### config.mk
export PLATFORM = asap7
export DESIGN_NAME = frame_capture_flat
export DESIGN_NICKNAME = d
export VERILOG_FILES = /design/src/rtl/frame_capture_pkg.sv /design/src/rtl/frame_capture_if.sv /design/src/rtl/fc_write_buffer.sv /design/src/rtl/frame_capture.sv /design/src/flat_wrapper.sv
export SDC_FILE = /design/constraint.sdc
export NUM_CORES = 1
export LEC_CHECK = 0
export ABC_AREA = 1
export ABC_CLOCK_PERIOD_IN_PS = 605
export BUFFER_PORTS_ARGS = -buffer_cell BUFx2_ASAP7_75t_R
export CAP_MARGIN = 10
export CORE_MARGIN = 0.75
export CORE_UTILIZATION = 39
export CORNER = TC
export CTS_CLUSTER_DIAMETER = 40
export DETAILED_ROUTE_END_ITERATION = 10
export PLACE_DENSITY = 0.7
export SYNTH_ARGS = -nofsm -noshare
export SYNTH_HDL_FRONTEND = slang
export SYNTH_SLANG_ARGS = --single-unit
### constraint.sdc
# times in ps, capacitances in fF
create_clock -name clk -period 605 [get_ports clk]
set_input_delay 90.75 -clock clk [delete_from_list [all_inputs] [get_ports clk]]
set_output_delay 90.75 -clock clk [all_outputs]
set_load 1 [all_outputs]
### src/rtl/frame_capture_pkg.sv
// Shared types and constants for the frame capture block.
package frame_capture_pkg;

    typedef enum logic {
        SEEK    = 1'b0,
        CAPTURE = 1'b1
    } state_t;

    localparam int ERR_COUNT_BITS = 8;

    // Adds 0..3 error events to the counter, clamping at all-ones.
    function automatic logic [ERR_COUNT_BITS-1:0] sat_add(
        input logic [ERR_COUNT_BITS-1:0] count,
        input logic [1:0]                inc
    );
        logic [ERR_COUNT_BITS:0] sum;
        sum = {1'b0, count} + (ERR_COUNT_BITS + 1)'(inc);
        return sum[ERR_COUNT_BITS] ? '1 : sum[ERR_COUNT_BITS-1:0];
    endfunction

endpackage

### src/rtl/frame_capture_if.sv
// Pixel stream input and framebuffer write port of the frame capture block.
// master: the environment (pixel source plus memory); slave: frame_capture.
interface frame_capture_if #(
    parameter int PIXEL_BITS = 8,
    parameter int ADDR_BITS  = 7
);
    logic                  in_valid;
    logic                  in_ready;
    logic [PIXEL_BITS-1:0] in_data;
    logic                  in_sof;
    logic                  in_eol;
    logic                  wr_en;
    logic [ADDR_BITS-1:0]  wr_addr;
    logic [PIXEL_BITS-1:0] wr_data;
    logic                  wr_ready;

    modport master (
        output in_valid, in_data, in_sof, in_eol, wr_ready,
        input  in_ready, wr_en, wr_addr, wr_data
    );

    modport slave (
        input  in_valid, in_data, in_sof, in_eol, wr_ready,
        output in_ready, wr_en, wr_addr, wr_data
    );
endinterface

### src/rtl/fc_write_buffer.sv
// One-entry register slice in front of the framebuffer write port.
// The entry can be refilled in the same cycle it drains, so a steady
// stream with wr_ready high runs at one write per clock.
module fc_write_buffer #(
    parameter int ADDR_BITS  = 7,
    parameter int PIXEL_BITS = 8
) (
    input  logic                  clk,
    input  logic                  rst_n,
    input  logic                  load,
    input  logic [ADDR_BITS-1:0]  addr,
    input  logic [PIXEL_BITS-1:0] data,
    input  logic                  wr_ready,
    output logic                  wr_en,
    output logic [ADDR_BITS-1:0]  wr_addr,
    output logic [PIXEL_BITS-1:0] wr_data,
    output logic                  ready
);

    // Space is available when the slot is empty or draining this cycle.
    always_comb begin
        ready = !wr_en || wr_ready;
    end

    // Hold the pending write until it transfers; reload on accept.
    always_ff @(posedge clk) begin
        if (!rst_n) begin
            wr_en   <= 1'b0;
            wr_addr <= '0;
            wr_data <= '0;
        end else if (load) begin
            wr_en   <= 1'b1;
            wr_addr <= addr;
            wr_data <= data;
        end else if (wr_ready) begin
            wr_en   <= 1'b0;
        end
    end

endmodule

### src/rtl/frame_capture.sv
// Frame capture: recovers x/y of each streamed pixel, checks line and
// frame geometry, and writes pixels to the framebuffer at y*WIDTH+x
// using a running line base instead of a multiplier.
module frame_capture
    import frame_capture_pkg::*;
#(
    parameter int WIDTH      = 10,
    parameter int HEIGHT     = 10,
    parameter int PIXEL_BITS = 8,
    parameter int X_BITS     = (WIDTH > 1) ? $clog2(WIDTH) : 1,
    parameter int Y_BITS     = (HEIGHT > 1) ? $clog2(HEIGHT) : 1,
    parameter int ADDR_BITS  = (WIDTH * HEIGHT > 1) ? $clog2(WIDTH * HEIGHT) : 1
) (
    input  logic                      clk,
    input  logic                      rst_n,
    frame_capture_if.slave            bus,
    output logic [X_BITS-1:0]         cur_x,
    output logic [Y_BITS-1:0]         cur_y,
    output logic                      frame_done,
    output logic                      err_line,
    output logic                      err_sof,
    output logic [ERR_COUNT_BITS-1:0] err_count
);

    localparam logic [X_BITS-1:0]    X_LAST     = X_BITS'(WIDTH - 1);
    localparam logic [Y_BITS-1:0]    Y_LAST     = Y_BITS'(HEIGHT - 1);
    localparam logic [ADDR_BITS-1:0] LINE_STEP  = ADDR_BITS'(WIDTH);

    state_t                  state;
    state_t                  state_next;
    logic [ADDR_BITS-1:0]    line_base;
    logic [ADDR_BITS-1:0]    base_next;
    logic [X_BITS-1:0]       x_next;
    logic [Y_BITS-1:0]       y_next;
    logic                    done_next;
    logic                    err_line_next;
    logic                    err_sof_next;
    logic [ERR_COUNT_BITS-1:0] count_next;

    logic                    accept;
    logic                    take;
    logic [X_BITS-1:0]       eff_x;
    logic [Y_BITS-1:0]       eff_y;
    logic [ADDR_BITS-1:0]    eff_base;
    logic                    at_last_x;
    logic                    line_end;
    logic                    line_err;
    logic                    sof_err;
    logic                    frame_end;
    logic [ADDR_BITS-1:0]    load_addr;

    // Beat position and geometry checks; a sof beat is always treated as
    // pixel (0,0), which covers both frame start and mid-frame restart.
    always_comb begin
        accept    = bus.in_valid && bus.in_ready;
        take      = accept && ((state == CAPTURE) || bus.in_sof);
        eff_x     = bus.in_sof ? '0 : cur_x;
        eff_y     = bus.in_sof ? '0 : cur_y;
        eff_base  = bus.in_sof ? '0 : line_base;
        sof_err   = (state == CAPTURE) && bus.in_sof &&
                    ((cur_x != '0) || (cur_y != '0));
        at_last_x = (eff_x == X_LAST);
        line_end  = bus.in_eol || at_last_x;
        line_err  = bus.in_eol != at_last_x;
        frame_end = line_end && (eff_y == Y_LAST);
        load_addr = eff_base + ADDR_BITS'(eff_x);
    end

    // Next state, position, line base, pulses and error count.
    always_comb begin
        state_next    = state;
        x_next        = cur_x;
        y_next        = cur_y;
        base_next     = line_base;
        done_next     = 1'b0;
        err_line_next = 1'b0;
        err_sof_next  = 1'b0;
        if (take) begin
            err_line_next = line_err;
            err_sof_next  = sof_err;
            if (frame_end) begin
                state_next = SEEK;
                x_next     = '0;
                y_next     = '0;
                base_next  = '0;
                done_next  = 1'b1;
            end else if (line_end) begin
                state_next = CAPTURE;
                x_next     = '0;
                y_next     = eff_y + Y_BITS'(1);
                base_next  = eff_base + LINE_STEP;
            end else begin
                state_next = CAPTURE;
                x_next     = eff_x + X_BITS'(1);
                y_next     = eff_y;
                base_next  = eff_base;
            end
        end
        count_next = sat_add(err_count, {1'b0, err_line_next} + {1'b0, err_sof_next});
    end

    // State, position and status registers.
    always_ff @(posedge clk) begin
        if (!rst_n) begin
            state      <= SEEK;
            cur_x      <= '0;
            cur_y      <= '0;
            line_base  <= '0;
            frame_done <= 1'b0;
            err_line   <= 1'b0;
            err_sof    <= 1'b0;
            err_count  <= '0;
        end else begin
            state      <= state_next;
            cur_x      <= x_next;
            cur_y      <= y_next;
            line_base  <= base_next;
            frame_done <= done_next;
            err_line   <= err_line_next;
            err_sof    <= err_sof_next;
            err_count  <= count_next;
        end
    end

    fc_write_buffer #(
        .ADDR_BITS  (ADDR_BITS),
        .PIXEL_BITS (PIXEL_BITS)
    ) u_write_buffer (
        .clk      (clk),
        .rst_n    (rst_n),
        .load     (take),
        .addr     (load_addr),
        .data     (bus.in_data),
        .wr_ready (bus.wr_ready),
        .wr_en    (bus.wr_en),
        .wr_addr  (bus.wr_addr),
        .wr_data  (bus.wr_data),
        .ready    (bus.in_ready)
    );

endmodule

### src/flat_wrapper.sv
// flat-port wrapper written by rule: the top's interface ports become plain ports
module frame_capture_flat import frame_capture_pkg::*;
#(
    parameter int WIDTH      = 10,
    parameter int HEIGHT     = 10,
    parameter int PIXEL_BITS = 8,
    parameter int X_BITS     = (WIDTH > 1) ? $clog2(WIDTH) : 1,
    parameter int Y_BITS     = (HEIGHT > 1) ? $clog2(HEIGHT) : 1,
    parameter int ADDR_BITS  = (WIDTH * HEIGHT > 1) ? $clog2(WIDTH * HEIGHT) : 1
)
  (clk, rst_n, cur_x, cur_y, frame_done, err_line, err_sof, err_count, bus_in_valid, bus_in_data, bus_in_sof, bus_in_eol, bus_wr_ready, bus_in_ready, bus_wr_en, bus_wr_addr, bus_wr_data);
  frame_capture_if #(.PIXEL_BITS(PIXEL_BITS), .ADDR_BITS(ADDR_BITS)) bus_i ();
  input  logic clk;
  input  logic rst_n;
  output logic [X_BITS-1:0] cur_x;
  output logic [Y_BITS-1:0] cur_y;
  output logic frame_done;
  output logic err_line;
  output logic err_sof;
  output logic [ERR_COUNT_BITS-1:0] err_count;
  input wire logic [$bits(bus_i.in_valid)-1:0] bus_in_valid;
  input wire logic [$bits(bus_i.in_data)-1:0] bus_in_data;
  input wire logic [$bits(bus_i.in_sof)-1:0] bus_in_sof;
  input wire logic [$bits(bus_i.in_eol)-1:0] bus_in_eol;
  input wire logic [$bits(bus_i.wr_ready)-1:0] bus_wr_ready;
  output wire logic [$bits(bus_i.in_ready)-1:0] bus_in_ready;
  output wire logic [$bits(bus_i.wr_en)-1:0] bus_wr_en;
  output wire logic [$bits(bus_i.wr_addr)-1:0] bus_wr_addr;
  output wire logic [$bits(bus_i.wr_data)-1:0] bus_wr_data;
  assign bus_i.in_valid = bus_in_valid;
  assign bus_i.in_data = bus_in_data;
  assign bus_i.in_sof = bus_in_sof;
  assign bus_i.in_eol = bus_in_eol;
  assign bus_i.wr_ready = bus_wr_ready;
  assign bus_in_ready = bus_i.in_ready;
  assign bus_wr_en = bus_i.wr_en;
  assign bus_wr_addr = bus_i.wr_addr;
  assign bus_wr_data = bus_i.wr_data;
  frame_capture #(.WIDTH(WIDTH), .HEIGHT(HEIGHT), .PIXEL_BITS(PIXEL_BITS), .X_BITS(X_BITS), .Y_BITS(Y_BITS), .ADDR_BITS(ADDR_BITS)) u_core (.clk(clk), .rst_n(rst_n), .bus(bus_i), .cur_x(cur_x), .cur_y(cur_y), .frame_done(frame_done), .err_line(err_line), .err_sof(err_sof), .err_count(err_count));
endmodule
=== Yosys cells after proc, flatten, opt, wreduce, memory -nomap -nowiden ===
Index checks and enable logic that the tools add are counted.

* Register bits after elaboration: 43
* Input port bits: 14
* Output and inout bits: 36
* Word-level logic and storage cells: 50

* Add/subtract/negate cells: 6
* Equality and inequality tests: 3
* Mux-type cells: 16
* Reductions and logical operators: 14

{| class="wikitable"
|+ Operator list
! cell !! count
|-
| $mux 4 || 6
|-
| $mux 7 || 3
|-
| $add 8x2->9 || 1
|-
| $add 4x1->4 const B || 2
|-
| $eq 4x4->1 const B || 2
|-
| $mux 8 || 1
|-
| $reduce_bool 4->1 || 2
|-
| $add 7x4->7 || 1
|-
| $add 7x4->7 const B || 1
|-
| $mux 1 || 6
|-
| $logic_and 1x1->1 || 5
|-
| $logic_or 1x1->1 || 4
|-
| $add 1x1->2 || 1
|-
| $reduce_and 2->1 || 1
|-
| $reduce_bool 2->1 || 1
|-
| $logic_not 1->1 || 1
|-
| $ne 1x1->1 || 1
|}

=== Logic depth before layout (Yosys ltp) ===
Gate-level depths: netlist (run 1).

* Depth after elaboration: 8
* Depth in mapped cells: 16
* Gate-level depth less buffers: 14

=== Modules after synthesis ===
Synthesis (run 1) repeated with hierarchy kept, for this count alone.

* Cell total of the unflattened synthesis: 319
* Area total of the unflattened synthesis: 39.133 um2

{| class="wikitable"
|+ Modules (own cells, without submodules)
! module !! instances !! cells each !! area an instance (um2) !! seq. area each (um2)
|-
| frame_capture || 1 || 232 || 26.783 || 7.873
|-
| fc_write_buffer || 1 || 87 || 12.349 || 4.666
|}

=== Least setup slack after synthesis (run 1) ===
Ideal clock, no wire load.

* Path type: input port to flip-flop
* Start: input port bus_in_sof
* End: register u_core.err_count[0]
* Setup time: 18.1 ps
* Arrival: 456.4 ps
* Required time: 586.9 ps
* Setup slack: 130.5 ps
* Cell stages on the path: 16
* Buffers on the path: 2
* Cell sequence: BUFx12f NOR2x2 INVx2 OR3x1 NAND2x2 BUFx6f AND2x2 OA21x2 FAx1 NOR2x1 AND3x1 AND2x2 NAND2x1 INVx1 AND3x1 OA21x2

* Word-level cells in the longest chain between the ends: 7
* Elaborated cells on any way between the ends: 12
* Classes of those cells: add/sub: 2; eq/ne: 2; mux: 4; reduce/logical: 4

{| class="wikitable"
|+ RTL lines
! element !! line !! text
|-
| start: declaration || flat_wrapper.sv:23 || <nowiki>input wire logic [$bits(bus_i.in_sof)-1:0] bus_in_sof;</nowiki>
|-
| $mux 4 || frame_capture.sv:57 || <nowiki>eff_x = bus.in_sof ? '0 : cur_x;</nowiki>
|-
| $eq 4x4->1 || frame_capture.sv:62 || <nowiki>at_last_x = (eff_x == X_LAST);</nowiki>
|-
| $ne 1x1->1 || frame_capture.sv:64 || <nowiki>line_err = bus.in_eol != at_last_x;</nowiki>
|-
| $mux 1 (*) || frame_capture.sv:78 || <nowiki>if (take) begin</nowiki>
|-
| via u_core.err_line_next || frame_capture.sv:36 || <nowiki>logic err_line_next;</nowiki>
|-
| $add 1x1->2 (*) || frame_capture.sv:99 || <nowiki>count_next = sat_add(err_count, {1'b0, err_line_next} + {1'b0, err_sof_next});</nowiki>
|-
| $add 8x2->9 (*) || frame_capture_pkg.sv:17 || <nowiki>sum = {1'b0, count} + (ERR_COUNT_BITS + 1)'(inc);</nowiki>
|-
| $mux 8 (*) || frame_capture_pkg.sv:18 || <nowiki>return sum[ERR_COUNT_BITS] ? '1 : sum[ERR_COUNT_BITS-1:0];</nowiki>
|-
| end signal: assignment || frame_capture.sv:121 || <nowiki>err_count <= count_next;</nowiki>
|-
| end: declaration || frame_capture.sv:22 || <nowiki>output logic [ERR_COUNT_BITS-1:0] err_count</nowiki>
|}

The timed path passes the listed nets; every way through them passes the cells marked *.
A chain may end at the register's enable or synchronous reset.

=== Worst setup path after layout (run 1) ===
* Start: register u_core.cur_x[0]
* End: register u_core.err_count[2]

* Word-level cells in the longest chain between the ends: 7
* Elaborated cells on any way between the ends: 11
* Classes of those cells: add/sub: 2; eq/ne: 2; mux: 4; reduce/logical: 3

{| class="wikitable"
|+ RTL lines
! element !! line !! text
|-
| start: declaration || frame_capture.sv:17 || <nowiki>output logic [X_BITS-1:0] cur_x,</nowiki>
|-
| start signal: assignment || frame_capture.sv:115 || <nowiki>cur_x <= x_next;</nowiki>
|-
| $mux 4 || frame_capture.sv:57 ||
|-
| $eq 4x4->1 || frame_capture.sv:62 ||
|-
| $ne 1x1->1 || frame_capture.sv:64 ||
|-
| $mux 1 || frame_capture.sv:78 ||
|-
| via u_core.err_line_next || frame_capture.sv:36 ||
|-
| $add 1x1->2 || frame_capture.sv:99 ||
|-
| $add 8x2->9 || frame_capture_pkg.sv:17 ||
|-
| $mux 8 || frame_capture_pkg.sv:18 ||
|}

The timed path passes the listed nets, and every way through them passes these cells.

==> results.md, run 1 <==
* FF-to-FF Start: u_core.cur_x[0]
* Layout fillers at approximately 480
* CP required at about 650 ps
* Area of the multi-input gates at around 19 sq um
* Post-Synthesis Cells at approximately 290
* Largest area contributor in the netlist: DFFHQNx1
* Hold/Removal Path Class: input pin to register
* Cts hold-fix bufs at 0
* Grt total ovfl at 0
* Post-Syn Area at roughly 36 sq um
* Syn_nets at about 300
* GRT Overall Usage at 6.52%
* Core area at 89.8 sq um
* Top post-synthesis cells by area: DFFHQNx1 (35%), OA21x2 (10%), INVx1 (6.8%)
* Seq/Total Area, Yosys at 35.2%
* M3 Routed Length at just under 300 um
* Antenna cells at 0
* Detailed Place HPWL at about 470 um
* Max-slew violations at 0
* Boundary pin count at 50
* Async SR Flop Fraction at 0%
* Top-count cell post-synth: INVx1
* Antenna Nets Post-Route at 0
* FF+latch area at around 13 sq um
* Syn avg cell area at 0.123 sq um
* Leakage power at just under 0.04 uW
* CTS Sinks at 43
* Critical Path Start Type: register
* Clock root buffer: BUFx2
* Period utilisation layout at about three quarters
* GP Congestion at roughly 0.56
* Slew @ Worst Pin at 173 ps
* Worst Path Arrival at 506 ps
* M4 wire length at around 45 um
* M2 Routed Length at roughly 260 um
* H-tree levels at 2
* Post-CTS Setup Repair Bufs at 0
* CTS tree: built
* Die Width at ~11 um
* DR pass1 iterations at 2
* Hold path endpoint: u_core.u_write_buffer.wr_data[2]
* Hold_ws at 49.1 ps
* Clk buf depth at 2
* Synth Flop Type: DFFHQNx1
* Via count at 2395
* Clk slew on worst S/H paths at between 40 and 50 ps
* Cell variety after synth at 33
* Setup Crit Path Kind: register to register
* Top sig layer: M5
* Post-CTS resize count at 0
* Final worst path period need at between 400 and 500 ps
* Worst slew margin at 45.8%
* Die Span Y at around 11 um
* DRC at 0
* Fmax at 2.17 GHz
* Cells on Worst Hold Path at 2
* Synth Register Bits at 43
* Share of post-route cells with drive strength above 1 at 40.9%
* Rows at 35
* Crit. End Element: register
* R2r setup slk at 144 ps
* Largest net degree at the start of global routing at 34
* Worst r2r path cells at 14
* 1st-iter DRT viols at 49
* Critical R2R Capture: u_core.err_count[2]
* YS warnings at 1
* Fin util at between 40% and 50%
* Die footprint at 122 sq um
* Via/cell ratio at 5.88
* Total power at 157 uW
* Worst VDD drop at approximately 0.0012 V
* Final setup violation count at 0
* Total of max-cap violations at 0
* Clk_skew at 6.04 ps
* Final WL at about 630 um
* Nets at around 350
* Number of CTS-inserted buffers at 5
* Max FO, Critical Path at 12
* RSZ-0062 raised after global routing: no
* First-pass GRT wire length at between 1000 and 1500 um
* Final Hold Fails at 0
* Crit. Startpoint: u_core.cur_x[0]
* Synthesis-to-layout area growth at 14.7%
* Setup TNS at 0 ps
* Initial Utilization at between 30 and 40%
* Synth top cells by count: INVx1 (55), DFFHQNx1 (43), OA21x2 (36)
* Status: completed
* Port Buf Inserts at 49
* Hold path start: bus_in_data[2]
* Skew-Pair Late Insertion Delay at 56 ps
* Pwr Density at between 3000 and 4000 nW/um^2
* Wire per inst at approximately 1.5 um
* Vias in the first global route at 2289
* Post-synth top area share at 35.2%
[cell usage in the layout (no fill, tap or decap), types with 2 or more instances in the layout]
master,instances
INVx1,55
OR3x1,5
NAND2x1,18
AOI21x1,18
AO21x1,12
NOR2x1,19
BUFx2,55
OA21x2,36
NOR2x2,3
AND2x2,10
AND3x1,9
OA211x2,3
AND2x4,4
INVx3,2
BUFx3,3
XOR2x2,12
DFFHQNx1,43
NAND3x1,3
OAI21x1,9
OR4x1,4
XNOR2x2,3
OR2x2,2
[sequential cells by signal (all words and copies together), names as in the netlist]
signal                         count
u_core.err_sof                     1
u_core.cur_y                       4
u_core.cur_x                       4
u_core.u_write_buffer.wr_addr      7
u_core.err_count                   8
u_core.err_line                    1
u_core.frame_done                  1
u_core.line_base                   7
u_core.u_write_buffer.wr_data      8
u_core.state                       1
u_core.u_write_buffer.wr_en        1
[worst max-delay path: stages (launching register included)]
cell and delay (ps):
DFFHQNx1 72, NOR2x2 28, INVx2 12, OR3x1 36
NAND2x2 38, AND2x2 34, OA21x2 27, FAx1 27
NOR2x1 24, AND3x1 32, AND2x2 24, NAND2x1 13
INVx1 17, AND3x1 38, OA21x2 28
[layer usage]
layer  vias to the layer above  global-route usage [%]
M7                           -                       0
M3                          98                    12.7
M6                           0                       0
M5                           0                    2.36
M2                        1261                    14.7
M1                        1004                       -
M4                          32                    2.07
[layout make-up]
cell class | instances | share of cell area, %
multi-input cells | 178 | 47.5
inverters | 56 | 6.03
flip-flops and latches | 43 | 30.7
clock buffers | 6 | 1.07
well taps | 70 | 4.99
clock inverters | 2 | 0.357
repair buffers | 52 | 9.38
[how the worst max path moves through the flow]
stage                                to  slack (ps)  cells past startpoint
floorplan           u_core.err_count[0]         130                     16
global placement    u_core.err_count[0]         111                     15
detailed placement  u_core.err_count[1]         101                     15
CTS                 u_core.err_count[4]         143                     14
global route        u_core.err_count[2]         122                     14
finish              u_core.err_count[2]         144                     14
[per-stage QoR]
stage | area [sq um] | std cells | setup WS [ps]
after floorplan | 35.6 | 289 | 130
after global placement | 40.3 | 399 | 111
after detailed placement | 40.3 | 399 | 101
after CTS | 40.9 | 407 | 143
after global routing | 40.9 | 407 | 122
final | 40.9 | 407 | 144
[cell families (layout without fill, tap and decap cells)]
kind of cell / Yosys count / after routing / share of synthesized area [%]
xor gates and xnor gates: 15 / 15 / 6.75
DFF: 43 / 43 / 35.2
adders and majority gates: 1 / 1 / 0.573
AOI/OAI and AO/OA: 79 / 79 / 23.5
buffers and inverters: 68 / 116 / 10.3
and+or+nand+nor: 83 / 83 / 23.7
[report_power, final]
part	switching, uW	internal (uW)
combinational	14.6	13.2
sequential	1.61	87.9
clock	28.2	11.4
Power figures use the tool's default switching activity.
==> run 2, diff against run 1 <==
--- a/config.mk
+++ b/config.mk
@@ -6,7 +6,7 @@
 export NUM_CORES = 1
 export LEC_CHECK = 0
 export ABC_AREA = 1
-export ABC_CLOCK_PERIOD_IN_PS = 605
+export ABC_CLOCK_PERIOD_IN_PS = 400
 export BUFFER_PORTS_ARGS = -buffer_cell BUFx2_ASAP7_75t_R
 export CAP_MARGIN = 10
 export CORE_MARGIN = 0.75
@@ -14,7 +14,7 @@
 export CORNER = TC
 export CTS_CLUSTER_DIAMETER = 40
 export DETAILED_ROUTE_END_ITERATION = 10
-export PLACE_DENSITY = 0.7
+export PLACE_DENSITY = 0.72
 export SYNTH_ARGS = -nofsm -noshare
 export SYNTH_HDL_FRONTEND = slang
 export SYNTH_SLANG_ARGS = --single-unit
==> constraint.sdc (replaced) <==
# times in ps, capacitances in fF
create_clock -name clk -period 400 [get_ports clk]
set_input_delay 60 -clock clk [delete_from_list [all_inputs] [get_ports clk]]
set_output_delay 60 -clock clk [all_outputs]
set_load 1 [all_outputs]
==> results.md, run 2 (same netlist as run 1, synthesis figures left out) <==
* Status: completed
* Fmax at around 2.6 GHz
* R2r setup slk at 12 ps
* Vias in the first global route at roughly 2400
* Critical R2R Capture: u_core.err_count[4]
* Antenna Nets Post-Route at 0
* Worst r2r path cells at 14
* Final WL at 643 um
* 1st-iter DRT viols at 37
* Core area at 89.8 sq um
* Final setup violation count at 0
* Nets at 365
* DRC at 0
* Sw power at roughly 70 uW
* Logic gate share of total power at 16.4%
* Die Width at ~11 um
* Final Hold Fails at 0
* Hold path start: bus_in_data[2]
* Final worst path period need at just under 400 ps
* Sequential Power Share at around 49%
* Most frequent cells in the layout: BUFx2 (55), INVx1 (54), DFFHQNx1 (43), OA21x2 (36), NOR2x1 (19)
* Worst slew margin at approximately three fifths
* Layout Cells excl Fill at 421
* Worst VDD drop at 0.00175 V
* Hold/Removal Path Class: input pin to register
* Setup Crit Path Kind: register to register
* RSZ-0062 raised after global routing: yes
* CTS Sinks at between 40 and 50
* Period utilisation layout at a little over nine tenths
* Clk_skew at 4.69 ps
* Largest net degree at the start of global routing at 33
* Fin util at a little under half
* Die Span Y at 11.1 um
* Boundary pin count at 50
* Rows at 35
* Pwr Density at ~6400 nW/um^2
* GRT Overall Usage at roughly 6.7%
* Clk buf depth at 2
* Share of post-route cells with drive strength above 1 at between 40 and 50%
* FF+latch area at 12.5 sq um
* Largest registers: u_core.err_count x8, u_core.u_write_buffer.wr_data x8
* Via/cell ratio at 5.91
* Antenna cells at 0
* Initial Utilization at a little under 40%
* Internal Pwr Total at 205 uW
* Grt total ovfl at 0
* Leakage power at roughly 0.042 uW
* Skew-Pair Late Insertion Delay at 56 ps
* Commonest non-fill, non-tap cell in the layout: BUFx2
* Placed cells at 410
* H-tree levels at 2
* Cells on Worst Hold Path at 2
* Clock root buffer: BUFx2
* Number of CTS-inserted buffers at 5
* Layout fillers at 462
* Slew @ Worst Pin at between 100 and 150 ps
* Crit. End Element: register
* Max FO, Critical Path at 5
* Switching Fraction at 25.0%
* Die footprint at between 100 and 150 sq um
* Area of the multi-input gates at about 20 sq um
* GP Congestion at between 0.5 and 0.6
* Max-slew violations at 0
* CTS tree: built
* Detailed Place HPWL at around 480 um
* CP required at between 400 and 500 ps
* Clk slew on worst S/H paths at between 40 and 50 ps
* DR pass1 iterations at 2
* Clock power frac at 34.1%
* Hold path endpoint: u_core.u_write_buffer.wr_data[2]
* Wire per inst at about 1.5 um
* Total of max-cap violations at 0
* FF-to-FF Start: u_core.cur_x[0]
* Port Buf Inserts at 49
* Critical Path Start Type: register
* Via count at ~2500
* Synthesis-to-layout area growth at 20.4%
* First-pass GRT wire length at 1080 um
* Worst Path Arrival at roughly 430 ps
* Cts hold-fix bufs at 0
==> run 2: layout make-up <==
cell class	instances	share of cell area (%)
inverters	56	5.78
multi-input cells	178	45.8
flip-flops and latches	43	29.2
clock buffers	8	2.52
repair buffers	66	11.9
well taps	70	4.76
==> run 2: routing by layer <==
metal	global-route usage, %	wire, um	vias to the layer above
M1	-	-	1032
M2	14.9	258	1317
M3	13.3	313	111
M4	2.24	51	29
M5	2.19	19	0
M6	0	0	0
M7	0	0	-
==> run 2: worst max path at each step <==
stage                                     end       startpoint  depth (start not counted)  slack (ps)
after detailed placement  u_core.err_count[0]       bus_in_sof                         15         -14
after global routing      u_core.err_count[3]  u_core.cur_x[0]                         14          -4
after global placement    u_core.err_count[0]       bus_in_sof                         15          -8
after floorplan           u_core.err_count[0]       bus_in_sof                         16         -36
after CTS                 u_core.err_count[3]  u_core.cur_x[0]                         14           4
final                     u_core.err_count[4]  u_core.cur_x[0]                         14          12
==> run 2: power groups by stage <==
| stage | sequential (uW) | clock [uW] | combinational [uW] |
|---|---|---|---|
| floorplan | 141 | 0 | 34.4 |
| global placement | 141 | 0 | 44.2 |
| detailed placement | 141 | 0 | 44.6 |
| CTS | 135 | 95.0 | 45.2 |
| global route | 136 | 98.8 | 47.6 |
| finish | 135 | 93.5 | 44.9 |
==> run 2: critical path, stage by stage (launching register included) <==
cell	delay, ps
DFFHQNx1	69
NOR2x2	17
INVx2	9
OR3x1	36
NAND2x2	16
AND2x4	21
OA21x2	25
FAx1	28
NOR2x1	25
AND3x1	30
AND2x2	26
NAND2x2	12
INVx2	12
AND3x4	29
OA21x2	22
==> run 2: repair_timing <==
action / CTS / global route
setup buffers: 1 / 2
gates resized for setup: 0 / 2
pin swaps: 0 / 5
hold endpoints to repair: 0 / 0
endpoints found under the setup margin: 4 / 5
==> run 2: metrics by stage <==
stage	hold WS (ps)	area (sq um)	worst slack (ps)	power, uW	TNS (ps)
global placement	67.4	41.5	-7.90	185	-39.2
CTS	16.8	42.6	4.06	276	0
detailed placement	67.8	41.5	-14.0	186	-69.3
global route	12.8	42.9	-3.99	282	-15.3
finish	18.7	42.9	11.7	274	0
floorplan	64.5	35.8	-35.5	175	-231
==> run 3, diff against run 2 <==
--- a/config.mk
+++ b/config.mk
@@ -5,7 +5,6 @@
 export SDC_FILE = /design/constraint.sdc
 export NUM_CORES = 1
 export LEC_CHECK = 0
-export ABC_AREA = 1
 export ABC_CLOCK_PERIOD_IN_PS = 400
 export BUFFER_PORTS_ARGS = -buffer_cell BUFx2_ASAP7_75t_R
 export CAP_MARGIN = 10
==> results.md, run 3 <==
* Status: completed
* Top-count cell post-synth: INVx1
* Worst slew margin at 73.5%
* Initial Utilization at around two fifths
* Number of CTS-inserted buffers at 5
* H-tree levels at 2
* Area of the multi-input gates at roughly 19 sq um
* Layout fillers at 467
* Post-Synthesis Cells at 285
* Antenna cells at 0
* FF+latch area at between 10 and 15 sq um
* Synth Flop Type: DFFHQNx1
* RSZ-0062 raised after global routing: no
* Syn avg cell area at between 0.1 and 0.15 sq um
* Sw power at 65.9 uW
* Largest registers: u_core.err_count x8, u_core.u_write_buffer.wr_data x8
* Seq/Total Area, Yosys at a little over a third
* Most frequent cells in the layout: BUFx2 (55), INVx1 (46), DFFHQNx1 (43), OA21x2 (17)
* Fmax at about 2.6 GHz
* Internal Pwr Total at ~170 uW
* Max FO, Critical Path at 6
* Hold/Removal Path Class: input pin to register
* Commonest non-fill, non-tap cell in the layout: BUFx2
* 1st-iter DRT viols at 59
* Worst Path Arrival at 422 ps
* Setup Crit Path Kind: register to register
* Clk_skew at about 5.9 ps
* Post-synth top area share at 35.5%
* Clk slew on worst S/H paths at 39 ps
* Switching Fraction at between 20 and 30%
* Die Span Y at 11.0 um
* Detailed Place HPWL at approximately 510 um
* Period utilisation layout at a little over nine tenths
* Die Width at between 10 and 15 um
* Slew @ Worst Pin at roughly 85 ps
* Vias in the first global route at 2592
* Hold_ws at 31.3 ps
* First-pass GRT wire length at between 1000 and 1500 um
* Via/cell ratio at ~6.5
* Cell variety after synth at 40
* Synth Register Bits at 43
* Skew-Pair Late Insertion Delay at approximately 55 ps
* Wire per inst at 1.71 um
* Final Hold Fails at 0
* Total of max-cap violations at 0
* Rows at 35
* Syn_nets at 300
* Sequential Power Share at roughly 57%
* Antenna Nets Post-Route at 0
* Async SR Flop Fraction at 0%
* Cts hold-fix bufs at 0
* CP required at around 440 ps
* Critical Path Start Type: register
* Clock power frac at between 20% and 30%
* Synthesis-to-layout area growth at 16.1%
* Via count at 2653
* Pwr Density at around 5700 nW/um^2
* Largest area contributor in the netlist: DFFHQNx1
* Boundary pin count at 50
* Clk buf depth at 2
* Post-CTS Setup Repair Bufs at 0
* Setup TNS at 0 ps
* GP Congestion at around 0.52
* Crit. End Element: register
* Post-Syn Area at 35.4 sq um
* Share of post-route cells with drive strength above 1 at approximately 46%
* Fin util at 45.7%
* Slack of the critical path at approximately 21 ps
* Total power at ~240 uW
* Final worst path period need at 379 ps
* Grt total ovfl at 0
* Top post-synthesis cells by area: DFFHQNx1 (35%), INVx1 (5.8%), XNOR2x2 (5.0%)
* Final WL at around 700 um
* Worst VDD drop at about 0.0017 V
* Post-CTS resize count at 0
* Core area at 89.8 sq um
* Final setup violation count at 0
* Leakage power at 0.0396 uW
* DP Worst Slack at roughly 15 ps
* Max-slew violations at 0
* Die footprint at ~120 sq um
* CTS Sinks at 43
* YS warnings at 1
* CTS tree: built
* DRC at 0
* Nets at 352
* Clock root buffer: BUFx2
* Port Buf Inserts at between 40 and 50
* GRT Overall Usage at 7.17%
* Logic gate share of total power at a little under a fifth
* Largest net degree at the start of global routing at 32
* Synth top cells by count: INVx1 (47), DFFHQNx1 (43), OA21x2 (17)
* DR pass1 iterations at 3
## run 3: area by class of cell
class	count	share of cell area (%)
clock inverters	1	0.178
well taps	70	4.97
multi-input cells	171	45.3
flip-flops and latches	43	30.6
clock buffers	6	1.07
inverters	52	6.00
repair buffers	64	11.9
## run 3: power by group through the flow
stage                     Sequential (uW)  Clock (uW)  Combinational [uW]
after detailed placement              141           0                42.9
after floorplan                       141           0                34.6
after global routing                  136        61.6                45.2
after global placement                141           0                42.5
after CTS                             135        58.1                43.0
final                                 135        57.2                42.9
## run 3: kinds of logic (layout without fill, tap and decap cells)
kind of cell,Yosys count,count (layout),synth area share (%)
AND/OR/NAND/NOR,83,83,22.0
XOR/XNOR,16,16,7.34
buffers and inverters,71,123,12.4
AO/OA/AOI/OAI,71,71,22.2
adder cells (fa/ha/maj),1,1,0.577
flip-flops,43,43,35.5
## run 3: per-stage QoR
step	std cells	cell area, sq um
6_report	407	41.0
5_1_grt	407	41.0
4_1_cts	407	41.0
3_5_place_dp	400	40.5
3_3_place_gp	400	40.5
2_1_floorplan	285	35.6
## run 3: path summary, 6_finish.rpt
kind / from / to / slack, ps / depth (start not counted)
setup / recovery: u_core.cur_x[3] / u_core.err_count[2] / 21 / 10
hold / removal: bus_wr_ready / u_core.u_write_buffer.wr_en / 31 / 3
setup reg to reg: u_core.cur_x[3] / u_core.err_count[2] / 21 / 10
hold reg to reg: u_core.u_write_buffer.wr_addr[5] / u_core.u_write_buffer.wr_addr[5] / 62 / 2
## run 3: per-layer routing
metal  vias up  GRT usage, %  routed length [um]
M6           0             0                   0
M5           0          1.95                  23
M7           -             0                   0
M1        1056             -                   -
M2        1410          15.2                 261
M4          40          2.11                  49
M3         147          15.4                 361
## run 3: worst max-delay path, cell delays in order (launching register included)
cell and delay [ps]:
DFFHQNx1 77, INVx2 17, AND5x2 43, XNOR2x2 26
AND2x2 23, FAx1 21, OR3x1 36, OR2x2 26
OR3x1 40, NOR3x1 28, OA21x2 29
